[config.mk]
export PLATFORM = asap7
export DESIGN_NAME = mux_dff_pipe
export DESIGN_NICKNAME = d
export VERILOG_FILES = /design/src/rtl/mux_dff_pkg.sv /design/src/rtl/mux_dff_stage.sv /design/src/rtl/mux_dff_pipe.sv
export SDC_FILE = /design/constraint.sdc
export NUM_CORES = 1
export LEC_CHECK = 0
export BUFFER_PORTS_ARGS = -buffer_cell BUFx3_ASAP7_75t_R
export CAP_MARGIN = 20
export CORE_MARGIN = 1.2
export CORE_UTILIZATION = 45
export CORNER = TC
export DETAILED_ROUTE_END_ITERATION = 8
export PLACE_DENSITY = 0.74
export REMOVE_ABC_BUFFERS = 1
export SYNTH_ARGS = -nofsm -noshare
export SYNTH_HDL_FRONTEND = slang
export SYNTH_SLANG_ARGS = --single-unit
[constraint.sdc]
# times in ps, capacitances in fF
create_clock -name clk -period 240 [get_ports clk]
set_input_delay 12 -clock clk [delete_from_list [all_inputs] [get_ports clk]]
set_output_delay 12 -clock clk [all_outputs]
set_load 0.5 [all_outputs]
[src/rtl/mux_dff_pkg.sv]
// mux_dff_pkg: shared helpers for the muxed DFF pipeline
package mux_dff_pkg;
   function automatic int sel_w(input int channels);
      return $clog2(channels);
   endfunction
endpackage

[src/rtl/mux_dff_stage.sv]
// mux_dff_stage: one elastic valid/data register with flush
// ports: clk, rst_n (async low), flush, adv_next (downstream takes), in_v/in_data (from upstream),
//        adv (this stage loads this cycle), v/data (held word)
module mux_dff_stage #(
   parameter int WIDTH = 8
) (
   input  logic             clk,
   input  logic             rst_n,
   input  logic             flush,
   input  logic             adv_next,
   input  logic             in_v,
   input  logic [WIDTH-1:0] in_data,
   output logic             adv,
   output logic             v,
   output logic [WIDTH-1:0] data
);
   typedef struct packed {
      logic             v;
      logic [WIDTH-1:0] data;
   } ent_t;
   ent_t r;
   assign adv  = !r.v || adv_next;
   assign v    = r.v;
   assign data = r.data;
   always_ff @(posedge clk or negedge rst_n)
      if (!rst_n) r <= '0;
      else begin
         r.v <= !flush && (adv ? in_v : r.v);
         if (adv) r.data <= in_data;
      end
endmodule

[src/rtl/mux_dff_pipe.sv]
// mux_dff_pipe: CHANNELS:1 word mux feeding a STAGES-deep valid/ready pipeline
// ports: clk, rst_n (async low), flush (clears valids), in_valid/in_ready/sel/d (upstream),
//        out_valid/out_ready/q (downstream), sel_err (sticky), err_cnt (saturating bad-select count)
module mux_dff_pipe import mux_dff_pkg::*; #(
   parameter int WIDTH    = 8,
   parameter int CHANNELS = 4,
   parameter int STAGES   = 2,
   parameter int ECNT_W   = 4
) (
   input  logic                       clk,
   input  logic                       rst_n,
   input  logic                       flush,
   input  logic                       in_valid,
   output logic                       in_ready,
   input  logic [sel_w(CHANNELS)-1:0] sel,
   input  logic [CHANNELS*WIDTH-1:0]  d,
   output logic                       out_valid,
   input  logic                       out_ready,
   output logic [WIDTH-1:0]           q,
   output logic                       sel_err,
   output logic [ECNT_W-1:0]          err_cnt
);
   logic [STAGES:0]              adv, cv;
   logic [STAGES:0][WIDTH-1:0]   cd;
   logic [STAGES-1:0]            v;
   logic [STAGES-1:0][WIDTH-1:0] sd;
   logic [WIDTH-1:0]             mux;
   logic                         bad, acc;
   // out-of-range selects fall through to zero
   always_comb begin
      mux = '0;
      for (int i = 0; i < CHANNELS; i++)
         if (int'(sel) == i) mux = d[i*WIDTH +: WIDTH];
   end
   assign bad         = int'(sel) >= CHANNELS;
   assign acc         = in_valid && in_ready && !flush;
   // chain views: index 0 is the upstream offer, index STAGES is the output
   assign cv          = {v, in_valid};
   assign cd          = {sd, mux};
   assign adv[STAGES] = out_ready;
   assign in_ready    = adv[0];
   assign out_valid   = cv[STAGES];
   assign q           = cd[STAGES];
   for (genvar k = 0; k < STAGES; k++) begin : g_stage
      mux_dff_stage #(.WIDTH(WIDTH)) u_stage (
         .clk      (clk),
         .rst_n    (rst_n),
         .flush    (flush),
         .adv_next (adv[k+1]),
         .in_v     (cv[k]),
         .in_data  (cd[k]),
         .adv      (adv[k]),
         .v        (v[k]),
         .data     (sd[k])
      );
   end
   always_ff @(posedge clk or negedge rst_n)
      if (!rst_n) begin
         sel_err <= 1'b0;
         err_cnt <= '0;
      end else if (acc && bad) begin
         sel_err <= 1'b1;
         if (err_cnt != '1) err_cnt <= err_cnt + 1'b1;
      end
endmodule

[asap7_excerpts/config.mk]
# Excerpt of asap7/config.mk
# The design's config.mk overrides what is set with ?=.
export DONT_USE_CELLS          = *x1p*_ASAP7* *xp*_ASAP7*
export DONT_USE_CELLS          += SDF* ICG*
export MIN_ROUTING_LAYER       ?= M2
export MIN_CLK_ROUTING_LAYER   ?= M4
export MAX_ROUTING_LAYER       ?= M7
[asap7_excerpts/tech.lef]
# Excerpt of asap7/lef/asap7_tech_1x_201209.lef
LAYER M1
  TYPE ROUTING ;
  DIRECTION VERTICAL ;
  PITCH 0.036 ;
  WIDTH 0.018 ;
END M1
LAYER M2
  TYPE ROUTING ;
  DIRECTION HORIZONTAL ;
  WIDTH 0.018 ;
  PITCH 0.045 0.036 ;
END M2
LAYER M3
  TYPE ROUTING ;
  DIRECTION VERTICAL ;
  PITCH 0.036 ;
  WIDTH 0.018 ;
END M3
LAYER M4
  TYPE ROUTING ;
  DIRECTION HORIZONTAL ;
  PITCH 0.048 ;
  WIDTH 0.024 ;
END M4
LAYER M5
  TYPE ROUTING ;
  DIRECTION VERTICAL ;
  PITCH 0.048 ;
  WIDTH 0.024 ;
END M5
LAYER M6
  TYPE ROUTING ;
  DIRECTION HORIZONTAL ;
  PITCH 0.064 ;
  WIDTH 0.032 ;
END M6
LAYER M7
  TYPE ROUTING ;
  DIRECTION VERTICAL ;
  PITCH 0.064 ;
  WIDTH 0.032 ;
  TYPE ROUTING ;
  DIRECTION VERTICAL ;
END M7
# Excerpt of asap7/lef/asap7sc7p5t_28_R_1x_220121a.lef
SITE asap7sc7p5t
  CLASS CORE ;
  SIZE 0.054 BY 0.270 ;
END asap7sc7p5t
[asap7_excerpts/setRC.tcl]
# Excerpt of asap7/setRC.tcl
# kohm/um and fF/um, for estimates until the routed wires are extracted.
set_layer_rc -layer M2 -resistance 4.62311E-02 -capacitance 1.84542E-01
set_layer_rc -layer M3 -resistance 3.63251E-02 -capacitance 1.53955E-01
set_layer_rc -layer M4 -resistance 2.03083E-02 -capacitance 1.89434E-01
set_layer_rc -layer M5 -resistance 1.93005E-02 -capacitance 1.71593E-01
set_layer_rc -layer M6 -resistance 1.18619E-02 -capacitance 1.76146E-01
set_layer_rc -layer M7 -resistance 1.25311E-02 -capacitance 1.47030E-01
set_wire_rc -signal -resistance 3.23151E-02 -capacitance 1.73323E-01
set_wire_rc -clock -resistance 5.13971E-02 -capacitance 1.44549E-01
[asap7_excerpts/cells.lib]
/* An excerpt, not the whole library; the values are those that the flow read. Cells: for some kinds
   of gate, the type with the most instances after synthesis of run 1. Some cells of the worst setup
   path after layout of run 1 are included. Some of that path's arcs have their delay table, in
   full. The other tables are samples, cut to their first index points. Units and nominal
   conditions, the same in each file, are given once. Everything else is left out. */
/* asap7/lib/NLDM/asap7sc7p5t_AO_RVT_TT_nldm_211120.lib.gz */
library (asap7sc7p5t_AO_RVT_TT_nldm_211120) {
  delay_model : table_lookup;
  capacitive_load_unit (1,ff);
  leakage_power_unit : "1pW";
  time_unit : "1ps";
  voltage_unit : "1V";
  input_threshold_pct_fall : 50;
  input_threshold_pct_rise : 50;
  nom_temperature : 25;
  nom_voltage : 0.7;
  output_threshold_pct_fall : 50;
  output_threshold_pct_rise : 50;
  slew_lower_threshold_pct_fall : 10;
  slew_lower_threshold_pct_rise : 10;
  slew_upper_threshold_pct_fall : 90;
  slew_upper_threshold_pct_rise : 90;
  operating_conditions (PVT_0P7V_25C) {
    process : 1;
    temperature : 25;
    voltage : 0.7;
  }
  power_lut_template (power_template_7x7_x1) {
    variable_1 : input_transition_time;
    variable_2 : total_output_net_capacitance;
  }
  cell (AO211x2_ASAP7_75t_R) {
    area : 0.23328;
    leakage_power () {
      value : 187.765;
    }
    pin (Y) {
      direction : output;
      function : "(A1 * A2) + (B) + (C)";
      max_capacitance : 92.16;
      internal_power () {
        related_pin : "C";
        when : "(!A1 * !A2 * !B)";
        rise_power (power_template_7x7_x1) {
          index_1 ("5, 10");
          index_2 ("1.44, 2.88, 5.76");
          values ( \
            "0.150187, 0.15815, 0.166759", \
            "0.142841, 0.150582, 0.159086" \
          );
        }
      }
    }
    pin (A1) {
      direction : input;
      capacitance : 0.904652;
    }
    pin (A2) {
      direction : input;
      capacitance : 0.85239;
    }
    pin (B) {
      direction : input;
      capacitance : 0.820134;
    }
    pin (C) {
      direction : input;
      capacitance : 0.859869;
    }
  }
}
/* asap7/lib/NLDM/asap7sc7p5t_INVBUF_RVT_TT_nldm_220122.lib.gz */
library (asap7sc7p5t_INVBUF_RVT_TT_nldm_211120) {
  lu_table_template (delay_template_7x7_x1) {
    variable_1 : input_net_transition;
    variable_2 : total_output_net_capacitance;
  }
  cell (BUFx3_ASAP7_75t_R) {
    area : 0.08748;
    pin (Y) {
      direction : output;
      function : "A";
      max_capacitance : 92.16;
      timing () {
        related_pin : "A";
        timing_sense : positive_unate;
        timing_type : combinational;
        cell_fall (delay_template_7x7_x1) {
          index_1 ("5, 10, 20, 40, 80, 160, 320");
          index_2 ("1.44, 2.88, 5.76, 11.52, 23.04, 46.08, 92.16");
          values ( \
            "16.6395, 18.8667, 22.6254, 29.2754, 41.9648, 67.0208, 116.975", \
            "18.3329, 20.5664, 24.3236, 30.9962, 43.6936, 68.7655, 118.733", \
            "22.0225, 24.2364, 27.9728, 34.4761, 47.1618, 72.2073, 122.171", \
            "28.2286, 30.5576, 34.4179, 41.1153, 53.6814, 78.6843, 128.637", \
            "36.802, 39.3076, 43.3931, 50.3196, 63.009, 88.0221, 137.98", \
            "48.5232, 51.374, 55.7983, 62.9923, 75.8811, 100.929, 150.946", \
            "64.3952, 67.6884, 72.6856, 80.5673, 93.6845, 118.575, 168.232" \
          );
        }
      }
    }
    pin (A) {
      direction : input;
      capacitance : 0.62959;
    }
  }
}
/* asap7/lib/NLDM/asap7sc7p5t_SEQ_RVT_TT_nldm_220123.lib */
library (asap7sc7p5t_SEQ_RVT_TT_nldm_220123) {
  lu_table_template (delay_template_7x7) {
    variable_1 : input_net_transition;
    variable_2 : total_output_net_capacitance;
  }
  power_lut_template (passive_power_template_7x1) {
    variable_1 : input_transition_time;
  }
  cell (DFFASRHQNx1_ASAP7_75t_R) {
    area : 0.37908;
    leakage_power () {
      value : 288.555;
    }
    pin (QN) {
      direction : output;
      function : "IQN";
      max_capacitance : 46.08;
      timing () {
        related_pin : "CLK";
        timing_sense : non_unate;
        timing_type : rising_edge;
        cell_fall (delay_template_7x7) {
          index_1 ("5, 10, 20, 40, 80, 160, 320");
          index_2 ("0.72, 1.44, 2.88, 5.76, 11.52, 23.04, 46.08");
          values ( \
            "52.3163, 58.133, 67.2161, 80.6453, 102.26, 141.037, 216.121", \
            "54.0278, 59.8579, 68.9454, 82.3745, 103.994, 142.767, 217.848", \
            "57.3852, 63.2169, 72.3062, 85.7377, 107.359, 146.133, 221.215", \
            "63.0432, 68.8819, 77.9739, 91.4094, 113.046, 151.79, 226.828", \
            "71.2421, 77.1001, 86.1947, 99.6339, 121.274, 160.028, 235.072", \
            "82.509, 88.3227, 97.4044, 110.844, 132.466, 171.227, 246.26", \
            "97.6352, 103.419, 112.47, 125.896, 147.549, 186.348, 261.403" \
          );
        }
      }
    }
    pin (CLK) {
      direction : input;
      capacitance : 0.462899;
      internal_power () {
        when : "(!D * !RESETN * !SETN * !QN)";
        rise_power (passive_power_template_7x1) {
          index_1 ("5, 10");
          values ( \
            "0.267014, 0.264108" \
          );
        }
      }
    }
    pin (D) {
      direction : input;
      capacitance : 0.561679;
    }
    pin (RESETN) {
      direction : input;
      capacitance : 0.73979;
    }
    pin (SETN) {
      direction : input;
      capacitance : 1.07945;
    }
    ff (IQN,IQNN) {
      clear : "!SETN";
      clocked_on : "CLK";
      next_state : "!D";
      preset : "!RESETN";
    }
  }
}
/* asap7/lib/NLDM/asap7sc7p5t_SIMPLE_RVT_TT_nldm_211120.lib.gz */
library (asap7sc7p5t_SIMPLE_RVT_TT_nldm_211120) {
  lu_table_template (delay_template_7x7_x1) {
    variable_1 : input_net_transition;
    variable_2 : total_output_net_capacitance;
  }
  cell (AND2x2_ASAP7_75t_R) {
    area : 0.08748;
    leakage_power () {
      value : 149.786;
    }
    pin (Y) {
      direction : output;
      function : "(A * B)";
      max_capacitance : 92.16;
    }
    pin (A) {
      direction : input;
      capacitance : 0.483326;
    }
    pin (B) {
      direction : input;
      capacitance : 0.526322;
    }
  }
  cell (OR3x1_ASAP7_75t_R) {
    area : 0.08748;
    pin (Y) {
      direction : output;
      function : "(A) + (B) + (C)";
      max_capacitance : 46.08;
      timing () {
        related_pin : "A";
        timing_sense : positive_unate;
        timing_type : combinational;
        cell_fall (delay_template_7x7_x1) {
          index_1 ("5, 10, 20, 40, 80, 160, 320");
          index_2 ("0.72, 1.44, 2.88, 5.76, 11.52, 23.04, 46.08");
          values ( \
            "25.7458, 29.3404, 35.2803, 45.5561, 64.7056, 102.143, 176.808", \
            "26.7856, 30.3813, 36.3023, 46.604, 65.7187, 103.179, 177.828", \
            "29.6559, 33.2429, 39.1567, 49.4658, 68.614, 106.062, 180.722", \
            "35.1281, 38.7962, 44.7739, 55.0552, 74.2353, 111.694, 186.353", \
            "43.2963, 47.0516, 53.1983, 63.8639, 83.2008, 120.714, 195.362", \
            "55.0486, 59.0514, 65.3853, 75.8466, 95.5756, 133.269, 208.129", \
            "72.1277, 76.5694, 83.3569, 94.335, 113.851, 151.605, 226.904" \
          );
        }
      }
    }
    pin (A) {
      direction : input;
      capacitance : 0.591509;
    }
    pin (B) {
      direction : input;
      capacitance : 0.553062;
    }
    pin (C) {
      direction : input;
      capacitance : 0.553348;
    }
  }
}
### After elaboration in Yosys (flattened, before gate mapping)

Index checks and enable logic that the tools add are counted.

* output and inout port bits: 15
* register bits: 18
* input bits: 39
* word-level logic and storage cells: 21

* eq/ne operators: 3
* mux-type cells: 6
* reduce and logical (&&, ||, !) cells: 8

Operator list (count)
* $mux W8: 4
* $eq A2 B2 Y1 const B: 2
* $logic_not A1 Y1: 3
* $eq A2 B1 Y1 const B: 1
* $logic_and A1 B1 Y1: 2
* $logic_not A2 Y1: 1
* $logic_or A1 B1 Y1: 2
* $mux W1: 2

### Logic depth before layout (Yosys ltp)

Gate-level depths: netlist of run 1.

* depth after elaboration: 5
* gate-level depth with buffers: 5
* depth with buffers taken out: 3

### By module

A second synthesis of run 1 with hierarchy kept.

* cell total of the unflattened synthesis: 148
* area, all modules: 18.108 um2

By module, submodules not included
* mux_dff_stage: instances 2, seq. area each 3.412 um2, cells each 41, area each 6.080 um2
* mux_dff_pipe: instances 1, seq. area each 0.000 um2, cells each 66, area each 5.949 um2

### Least setup slack after synthesis of run 1

No wires, ideal clock.

* path type: reg2reg
* start: register, netlist name g_stage[1].u_stage.v
* end: register, netlist name g_stage[1].u_stage.data[3]
* slack: 57.8 ps
* data arrival time: 163.5 ps
* data required time: 221.2 ps
* setup time: 18.8 ps
* cell stages (with the launch flop): 6
* clock period less this slack: 182.2 ps
* buffers on the path: 2
* cell sequence: DFFASRHQNx1 > OR2x2 > BUFx6f > BUFx6f > NAND2x1 > OA21x2

* longest elaborated chain between the ends: 2

RTL lines
* $logic_not A1 Y1: line mux_dff_stage.sv:22 `assign adv = !r.v || adv_next;`
* $logic_or A1 B1 Y1: line mux_dff_stage.sv:22

No other way between the ends.
A chain may end at the register's enable or synchronous reset.

### Final worst setup path of run 1

* start: register, netlist name g_stage[1].u_stage.v
* end: output in_ready

* longest elaborated chain between the ends: 3

RTL lines
* $logic_not A1 Y1: line mux_dff_stage.sv:22
* $logic_or A1 B1 Y1 (2 in series): line mux_dff_stage.sv:22
* end, declared: line mux_dff_pipe.sv:14 `output logic in_ready,`

No other way between the ends.

### Use of the excerpt's cells after synthesis of run 1

Cells by type
* DFFASRHQNx1: count 18, total area 6.823 um2
* AO211x2: count 16, total area 3.732 um2
* AND2x2: count 16, total area 1.400 um2
* BUFx3: count 1, total area 0.087 um2
* OR3x1: count 1, total area 0.087 um2
* other types (14): count 68, total area 7.028 um2
* all cells: count 120, total area 19.158 um2

### Worst setup path after layout of run 1, arc by arc

Loads are pin plus wire capacitance. Wire resistance can move a delay away from a plain table lookup.

* path type: reg2out
* clock arrival at the launching flip-flop: 44.0 ps

Arcs
* DFFASRHQNx1: arc CLK -> QN, edge in and out rise -> fall, wire delay to the input 0.0 ps, slew at the input 28.4 ps, fanout 3, load 1.98 fF, arc delay 69.0 ps, output arrival 112.9 ps
* OR3x1: arc A -> Y, edge in and out fall -> fall, wire delay to the input 0.1 ps, slew at the input 32.3 ps, fanout 1, load 1.49 fF, arc delay 36.8 ps, output arrival 149.8 ps
* BUFx6f: arc A -> Y, edge in and out fall -> fall, wire delay to the input 0.2 ps, slew at the input 17.7 ps, fanout 18, load 19.91 fF, arc delay 29.3 ps, output arrival 179.2 ps
* BUFx3: arc A -> Y, edge in and out fall -> fall, wire delay to the input 3.9 ps, slew at the input 32.7 ps, fanout 1, load 0.81 fF, arc delay 24.9 ps, output arrival 208.1 ps

* data arrival time: 208.2 ps
* data required time: 228.0 ps
* slack: 19.8 ps

==> metrics, run 1 <==
Sink Count 18; DRC viols 0; hpwl dp 291 um; fill count 195; Multi-input gate area 9.62 um^2; Worst-Margin Slew ~73 ps; Crit path arrival time between 200 and 250 ps; CTS tree done; vias in the first global route approximately 1,200; final core utilization 61.2%; worst skew pair latency 44 ps; Placeable Area 40.2 um^2; switching part of the total power 27.4%; Die X ~8.9 um; pre-CTS WS roughly 50 ps; drt total wl ~320 um; fin. max-slew vios 0; synth-to-layout area growth 28.6%; most common cell after layout, fill and taps aside BUFx3; placed cell count 216; Slew headroom between 70% and 80%; register area share after synthesis 35.6%; initial core utilization 47.6%; htree depth 1; combinational group share of total power between 30% and 40%; CTS Root Cell BUFx2; Final Setup Violations 0; Final min period between 200 and 250 ps; adder-cell share of the synthesized area 0%; post-synthesis xor/xnor area fraction 0%; Buffers on Ports between 40 and 50; Tcrit/Tclk final 91.8%; setup_tns 0 ps; vias 1,116; critical setup path kind reg -> out; switching power total 57.5 uW; Simple-Gate Fraction of Synth Area roughly 16%; Synth Instances 120; Worst setup startpoint g_stage[1].u_stage.v; sequential power share a little over two fifths; Inserted Clock Buffers 3; outcome complete, no violations; Synth Area per Inst roughly 0.16 um^2; Final Hold Fails 0; Reg2Reg Depth 4; CP Capture Point in_ready; commonest non-fill, non-tap cells in the layout BUFx3, DFFASRHQNx1, TIEHIx1, AND2x2, AO211x2; reg-to-reg endpoint g_stage[0].u_stage.data[6]; diode count 0; All-Layer GR Usage under 10%; Warnings, synthesis 1; RSZ-0062 raised after global routing false; Int Power about 150 uW; drt via density roughly 4.9; initial drt markers 7; DIE AREA about 80 um^2; Clock Pin Slew Worst Setup and Hold Paths 28 ps; post-synthesis compound-gate area fraction a little over a third; count of state elements after synthesis 18; GRT Residual Overflow 0; Syn Std Cell Area roughly 19 um^2; Power Density between 8000 and 9000 mW/mm^2; largest family of logic cells by synthesized area compound AO/OA/AOI/OAI gates; register area 6.82 um^2; maximum vdd drop 2.59 mV; CP required between 200 and 250 ps; row cnt 23; share of layout cells above drive strength 1 between 60% and 70%; non-filler cells, final about 230; NumNets Final 221; Yosys cell types 19; RePlAce Congestion between 0.5 and 0.6; final setup skew 3.51 ps; Clock power frac about a quarter; Worst R2R Start g_stage[1].u_stage.v; static leakage 0.0166 uW; crit path max fanout 18; PnR worst setup slack ~20 ps; first-pass GRT wire length roughly 540 um; reg-to-reg setup timing slack 41 ps; io pins 54; CTS Buffer Depth 2; largest net degree at the start of global routing 19; Critical Path Sink Type output port; Die H about 9 um; min-delay worst type in -> reg; max-cap check violation count 0; wire per inst 1.40 um; f_max ~4500 MHz; TritonRoute pass-1 iters 3; final antenna-violating net count 0; startpoint type of the worst setup path register; final total power around 210 uW
[layer usage]
| layer | vias to the layer above | wire length [um] | global-route usage [%] |
|---|---|---|---|
| M1 | 483 | - | - |
| M2 | 549 | 116 | 10.0 |
| M3 | 73 | 136 | 9.98 |
| M4 | 11 | 57 | 4.38 |
| M5 | 0 | 8 | 1.47 |
| M6 | 0 | 0 | 0 |
| M7 | - | 0 | 0 |
[worst min path at each step]
stage / slack (ps) / end / from / cells past startpoint
after detailed placement: 16 / g_stage[1].u_stage.data[1] / rst_n / 1
final: 4 / g_stage[0].u_stage.data[2] / d[2] / 3
after global placement: 16 / g_stage[1].u_stage.data[5] / rst_n / 1
after CTS: 3 / g_stage[0].u_stage.data[2] / d[2] / 3
after floorplan: -9 / g_stage[0].u_stage.data[0] / rst_n / 0
after global routing: 1 / g_stage[0].u_stage.data[7] / d[7] / 3
[worst max-delay path: stages (launching register included)]
cell and delay (ps):
DFFASRHQNx1 69, OR3x1 37, BUFx6f 29, BUFx3 25
[power by group through the flow]
stage / logic [uW] / registers [uW] / clock network, uW
floorplan: 37.5 / 91.2 / 0
global placement: 65.5 / 91.9 / 0
detailed placement: 66.7 / 92.0 / 0
CTS: 68.8 / 89.8 / 53.1
global route: 72.2 / 90.3 / 55.2
finish: 68.1 / 89.7 / 52.2
[layout make-up]
type | instances | share of cell area (%)
tie cells | 23 | 4.08
repair buffers | 56 | 19.7
well taps | 46 | 5.44
flip-flops and latches | 18 | 27.7
inverters | 12 | 2.43
multi-input cells | 68 | 39.1
clock buffers | 4 | 1.60
[metrics by stage]
| stage | cell area (um^2) | hold slack [ps] |
|---|---|---|
| global route | 24.6 | 1.19 |
| finish | 24.6 | 4.25 |
| CTS | 24.6 | 3.27 |
| global placement | 23.7 | 15.6 |
| floorplan | 18.1 | -9.16 |
| detailed placement | 23.7 | 15.9 |
[cells by family (layout without fill, tap and decap cells)]
family	count (synthesis)	count (layout)
other	2	23
buffers and inverters	32	72
AND/OR/NAND/NOR	34	34
AO/OA/AOI/OAI	34	34
flip-flops	18	18
[registers in the layout, summed over array words and instances, names as in the netlist]
register and count:
g_stage.u_stage.data 16, g_stage.u_stage.v 2
[synth_stat cells]
cell | number | area, um^2
INVx5 | 1 | 0.102
AOI21x1 | 2 | 0.233
BUFx2 | 13 | 0.948
OR2x2 | 1 | 0.0875
OR3x1 | 1 | 0.0875
BUFx6f | 5 | 0.729
INVx2 | 1 | 0.0583
AO31x2 | 8 | 1.87
OA21x2 | 8 | 0.816
NOR2x1 | 8 | 0.700
AND2x2 | 16 | 1.40
DFFASRHQNx1 | 18 | 6.82
AO211x2 | 16 | 3.73
BUFx12f | 1 | 0.262
BUFx3 | 1 | 0.0875
TIEHIx1 | 1 | 0.0437
TIELOx1 | 1 | 0.0437
INVx1 | 10 | 0.437
NAND2x1 | 8 | 0.700
[what timing repair did]
| item | 4_1_cts | 5_1_grt |
|---|---|---|
| resized for setup | 0 | 0 |
| hold buffers | 7 | 0 |
| hold endpoints to repair | 20 | 0 |
| setup buffers | 0 | 0 |
(Power assumes the default switching activity.)
==> inputs of run 2 (changes only) <==
--- a/config.mk
+++ b/config.mk
@@ -8,10 +8,9 @@
 export BUFFER_PORTS_ARGS = -buffer_cell BUFx3_ASAP7_75t_R
 export CAP_MARGIN = 20
 export CORE_MARGIN = 1.2
-export CORE_UTILIZATION = 45
+export CORE_UTILIZATION = 30
 export CORNER = TC
 export DETAILED_ROUTE_END_ITERATION = 8
-export PLACE_DENSITY = 0.74
 export REMOVE_ABC_BUFFERS = 1
 export SYNTH_ARGS = -nofsm -noshare
 export SYNTH_HDL_FRONTEND = slang
==> run 2 against run 1 <==
Compared with the run above: non-clock buffer count stayed put; clock skew down 0.45 ps; combinational power hardly changed; via count fell by 0.54%.
==> metrics, run 2 (same netlist as run 1, synthesis figures left out) <==
vias in the first global route 1,136 (-2.5%); max reg flops 16 (unchanged); io pins 54 (unchanged); DIE AREA 108 um^2 (+36%); crit path max fanout 18 (unchanged); worst hold slack 4.68 ps (+0.432 ps); initial core utilization 30.8% (-17 points); maximum vdd drop 1.34 mV (-48%); Crit path arrival time 205 ps (-3 ps); TritonRoute pass-1 iters 2 (-1); critical setup path kind reg -> out; All-Layer GR Usage 3.77% (-1.5 points); pre-CTS WS 50.2 ps (+0.750 ps); CTS Root Cell BUFx2; fin area 24.8 um^2 (+0.71%); M4 Routed Length 56 um (-1.8%); fin. max-slew vios 0 (unchanged); Inserted Clock Buffers 3 (unchanged); startpoint type of the worst setup path register; CTS Buffer Depth 2 (unchanged); hpwl dp 272 um (-6.4%); commonest non-fill, non-tap cells in the layout BUFx3, DFFASRHQNx1, TIEHIx1, AND2x2, AO211x2; largest net degree at the start of global routing 19 (unchanged); worst skew pair latency 43 ps (about the same); Final Setup Violations 0 (unchanged); most common cell after layout, fill and taps aside BUFx3; Buffers on Ports 48 (unchanged); synth-to-layout area growth 29.5%; CP required 228 ps (about the same); RSZ-0062 raised after global routing false; htree depth 1 (unchanged); DRC viols 0 (unchanged); drt total wl 313 um (-1.6%); setup_tns 0 ps (unchanged); vias 1,110 (-0.54%); outcome complete, no violations; RePlAce Congestion 0.503 (-1.5%); wire per inst 1.32 um (-6.1%); initial drt markers 11 (+4); Post-CTS Resized 0 (unchanged); CTS tree done; top layer in use M5; min-delay worst type in -> reg; final setup skew 3.06 ps (-0.453 ps); static leakage 0.0164 uW (-1.5%); share of layout cells above drive strength 1 61.1% (-0.21 points); Biggest register g_stage.u_stage.data; Die X 10.4 um (+16%); NumNets Final 221 (unchanged); Final min period 217 ps (-2.88 ps); DRT M2 WL 123 um (+6.0%); largest registers g_stage.u_stage.data: 16 flops, g_stage.u_stage.v: 2 flops; Critical Path Sink Type output port; Worst-Margin Slew 77.6 ps (+4.64 ps); drt via density 4.66 (-5.1%); first-pass GRT wire length 530 um (-0.93%); Final Hold Fails 0 (unchanged); Placeable Area 62.2 um^2 (+54%); final antenna-violating net count 0 (unchanged); Clock Pin Slew Worst Setup and Hold Paths 29 ps (about the same); Sink Count 18 (unchanged); Die H 10.4 um (+16%); max-cap check violation count 0 (unchanged); GRT Residual Overflow 0 (unchanged); M3 wire length 116 um (-15%); f_max 4600 MHz (+1.3%); Power Density 7870 mW/mm^2 (-7.6%); diode count 0 (unchanged); PnR worst setup slack 22.6 ps (+2.88 ps); Slew headroom 75.8% (-1.4 points); row cnt 29 (+26%); dpl cell area 24.1 um^2 (+1.5%); Tcrit/Tclk final 90.6% (-1.2 points)
run 2: cell count changes in the layout (fill, tap and decap cells not counted):
cell and delta:
BUFx8 -1
run 2: cell type report:
| type | count | area, um^2 |
|---|---|---|
| tie cells | 23 | 1.01 |
| well taps | 58 | 1.69 |
| inverters | 12 | 0.598 |
| fillers | 325 | 37.3 |
| multi-input cells | 68 | 9.62 |
| flip-flops and latches | 18 | 6.82 |
| clock buffers | 3 | 0.219 |
| repair buffers | 56 | 4.86 |
run 2: power breakdown:
| part | internal (uW) | total [uW] | switching, uW | leakage [uW] |
|---|---|---|---|---|
| logic | 41.7 | 67.8 | 26.1 | 0.0129 |
| clock network | 13.1 | 38.1 | 25.1 | 0.000205 |
| registers | 83.9 | 89.5 | 5.56 | 0.00322 |
| total | 139 | 195 | 56.7 | 0.0164 |
run 2: what timing repair did:
action / 4_1_cts / 5_1_grt
hold buffers: 6 / 1
endpoints found under the hold margin: 20 / 7
setup buffers: 0 / 0
run 2: worst max-delay path, stage by stage, from the launching register on:
cell and delay (ps):
DFFASRHQNx1 69, OR3x1 36, BUFx6f 29, BUFx3 25
run 2: worst paths after layout:
| kind | from | to | slack (ps) | cells after the start |
|---|---|---|---|---|
| worst max register to register | g_stage[1].u_stage.v | g_stage[0].u_stage.data[2] | 44 | 4 |
| max in group asynchronous | rst_n | g_stage[1].u_stage.data[2] | 199 | 4 |
| worst max-delay path | g_stage[1].u_stage.v | in_ready | 23 | 3 |
| worst min register to register | g_stage[0].u_stage.v | g_stage[1].u_stage.v | 53 | 1 |
| worst min-delay path | flush | g_stage[1].u_stage.v | 5 | 4 |
| min in group asynchronous | rst_n | g_stage[1].u_stage.data[1] | 17 | 4 |
run 2: per-stage QoR:
stage / instances / total power (uW) / util (%)
6_report: 238 / 195 / 39.9
4_1_cts: 237 / 197 / 39.8
2_1_floorplan: 121 / 129 / -
5_1_grt: 238 / 205 / 39.9
3_5_place_dp: 228 / 158 / 38.8
3_3_place_gp: 228 / 158 / 38.8
run 2: layer usage:
layer	track usage [%]	up-vias
M1	-	482
M2	7.93	531
M3	5.79	76
M4	3.40	21
M5	1.73	0
M6	0	0
M7	0	-
==> inputs of run 3 (changes only) <==
--- a/config.mk
+++ b/config.mk
@@ -5,6 +5,7 @@
 export SDC_FILE = /design/constraint.sdc
 export NUM_CORES = 1
 export LEC_CHECK = 0
+export ABC_AREA = 1
 export BUFFER_PORTS_ARGS = -buffer_cell BUFx3_ASAP7_75t_R
 export CAP_MARGIN = 20
 export CORE_MARGIN = 1.2
@@ -12,6 +13,7 @@
 export CORNER = TC
 export DETAILED_ROUTE_END_ITERATION = 8
 export REMOVE_ABC_BUFFERS = 1
+export SKIP_CTS_REPAIR_TIMING = 1
 export SYNTH_ARGS = -nofsm -noshare
 export SYNTH_HDL_FRONTEND = slang
 export SYNTH_SLANG_ARGS = --single-unit
==> run 3 against run 2 <==
Compared with the run above: worst hold slack improved by 7.9 ps; via count increased by 26%; combinational power increased by 13%; total power increased by 12%; global-route usage increased by 0.45 points; die area decreased by 1.6%; fmax decreased by 2.2%; non-clock buffer count increased by 22; clock-buffer cell count increased by 1.
==> metrics, run 3 <==
outcome complete, no violations; min-delay worst type in -> reg; CP cell instances INVx2 -> AND2x4 -> INVx1 -> BUFx3; final antenna-violating net count 0 (unchanged); fin area 26.2 um^2 (+5.5%); Buffers on Ports 48 (unchanged); crit path max fanout 10 (-8); Inserted Clock Buffers 3 (unchanged); GRT Residual Overflow 0 (unchanged); top post-synthesis cells by area DFFASRHQNx1, NAND3x1, AND3x1; final setup skew 3.84 ps (+0.786 ps); Crit path arrival time 210 ps (+5 ps); maximum vdd drop 1.65 mV (+23%); Yosys top cell area share 36.4% (+0.78 points); Levels on crit path 4 (+1); Synth Instances 142 (+18%); DRC viols 0 (unchanged); f_max 4500 MHz (-2.2%); All-Layer GR Usage 4.22% (+0.45 points); Tcrit/Tclk final 92.6% (+2.0 points); reg-to-reg endpoint g_stage[0].u_stage.data[5]; commonest non-fill, non-tap cells in the layout BUFx3, BUFx2, NOR2x1, AND3x1; htree depth 1 (unchanged); drt total wl 371 um (+19%); drt via density 4.98 (+6.7%); largest registers g_stage.u_stage.data: 16 flops, g_stage.u_stage.v: 2 flops; Clock Pin Slew Worst Setup and Hold Paths 33 ps (+4 ps); wire per inst 1.32 um (+0.39%); Yosys cell types 20 (+1); Sink Count 18 (unchanged); share of layout cells above drive strength 1 40.0% (-21 points); area leader, netlist DFFASRHQNx1; Reg2Reg Depth 5 (+1); dpl cell area 23.6 um^2 (-2.0%); DIE AREA 106 um^2 (-1.6%); hpwl dp 295 um (+8.3%); Worst path slowest cell DFFASRHQNx1; CTS Buffer Depth 2 (unchanged); Worst R2R Start g_stage[1].u_stage.v; register area share after synthesis 36.4% (+0.78 points); Final Hold Fails 0 (unchanged); synth cell count leaders AND3x1, NOR2x1, DFFASRHQNx1; max-cap check violation count 0 (unchanged); startpoint type of the worst setup path register; initial drt markers 14 (+3); Synth Area per Inst 0.132 um^2 (-17%); critical setup path kind reg -> out; initial core utilization 31.7% (+0.85 points); RePlAce Congestion 0.516 (+2.5%); CTS tree done; NumNets Final 265 (+20%); placed cell count 248 (+8.8%); count of state elements after synthesis 18 (unchanged); CTS Root Cell BUFx2; most common cell after layout, fill and taps aside BUFx3; Syn Std Cell Area 18.8 um^2 (-2.1%); Critical Path Sink Type output port; non-filler cells, final 281 (+18%); io pins 54 (unchanged); Most used DFF post-synth DFFASRHQNx1; Die X 10.3 um (-0.83%); Worst setup startpoint g_stage[0].u_stage.v; Largest delay share family, worst path flip-flops; setup_tns 0 ps (unchanged); first-pass GRT wire length 589 um (+11%); Final Setup Violations 0 (unchanged); synth-to-layout area growth 39.6%; Warnings, synthesis 1 (unchanged); Worst-Margin Slew 77.8 ps (+0.279 ps); static leakage 0.0183 uW (+12%); Final min period 222 ps (+4.81 ps); Slew headroom 75.7% (-0.087 points); Die H 10.3 um (-0.83%); TritonRoute pass-1 iters 2 (unchanged); Biggest register g_stage.u_stage.data; CP Capture Point in_ready; CP peak stage delay 66 ps (-3 ps); largest net degree at the start of global routing 26 (+7); vias 1,398 (+26%); buffer and inverter count on the worst path 3 (+1); max reg flops 16 (unchanged); worst skew pair latency 46 ps (+2 ps); RSZ-0062 raised after global routing false; Async SR Flop Fraction 100% (unchanged); vias in the first global route 1,236 (+8.8%); row cnt 28 (-3.4%); Placeable Area 59.2 um^2 (-4.8%); Power Density 8360 mW/mm^2 (+6.2%); diode count 0 (unchanged); fin. max-slew vios 0 (unchanged); reg-to-reg setup timing slack 30 ps (-14 ps); CP required 228 ps (about the same)
run 3: layout make-up:
cell class | count | area (um^2)
Clock buffer | 4 | 0.394
Fill cell | 350 | 33.0
Inverter | 14 | 0.685
Multi-Input combinational cell | 88 | 9.23
Sequential cell | 18 | 6.82
Tap cell | 56 | 1.63
Tie cell | 23 | 1.01
Timing Repair Buffer | 78 | 6.40
run 3: power by group:
group / internal (uW) / leakage, uW / switching (uW)
Sequential: 81.8 / 0.00311 / 5.06
Clock: 26.8 / 0.000443 / 28.3
Combinational: 42.0 / 0.0147 / 34.8
run 3: cell families (layout without fill, tap and decap cells):
kind of cell / after synthesis / count (layout) / share of synthesized area, %
other: 2 / 23 / 0.467
AOI/OAI and AO/OA: 23 / 23 / 12.9
DFF: 18 / 18 / 36.4
and+or+nand+nor: 65 / 65 / 36.0
buffers and inverters: 34 / 96 / 14.2
run 3: worst min-delay path by stage:
stage                     startpoint                    endpoint  slack (ps)  depth (start not counted)
final                          d[23]  g_stage[0].u_stage.data[7]          13                          5
after global routing           d[30]  g_stage[0].u_stage.data[6]          13                          5
after CTS                      rst_n  g_stage[1].u_stage.data[0]         -38                          1
after detailed placement       rst_n  g_stage[1].u_stage.data[0]          17                          1
after global placement         rst_n  g_stage[1].u_stage.data[0]          17                          1
after floorplan                rst_n  g_stage[0].u_stage.data[0]          -9                          0
run 3: through the flow:
stage          total power (uW)  setup WS [ps]  utilization, %  hold slack (ps)
2_1_floorplan               123           13.4               -            -9.16
3_3_place_gp                156           50.4            39.9             17.4
3_5_place_dp                156           49.3            39.9             17.3
4_1_cts                     209           1.53            40.5            -38.2
5_1_grt                     227           8.74            44.2             13.5
6_report                    219           17.8            44.2             12.5
run 3: routing by layer:
layer / part of all wire, % / GRT usage, % / up-vias / wire length, um
M1: - / - / 587 / -
M2: 41 / 9.65 / 709 / 153
M3: 42 / 6.64 / 78 / 154
M4: 11 / 2.31 / 24 / 42
M5: 5.7 / 2.35 / 0 / 21
M6: 0 / 0 / 0 / 0
M7: 0 / 0 / - / 0
run 3: tightest hold or removal path, stage by stage:
cell and delay (ps):
BUFx3 14, AND3x1 15, NOR2x1 10, AOI21x1 10
BUFx2 18
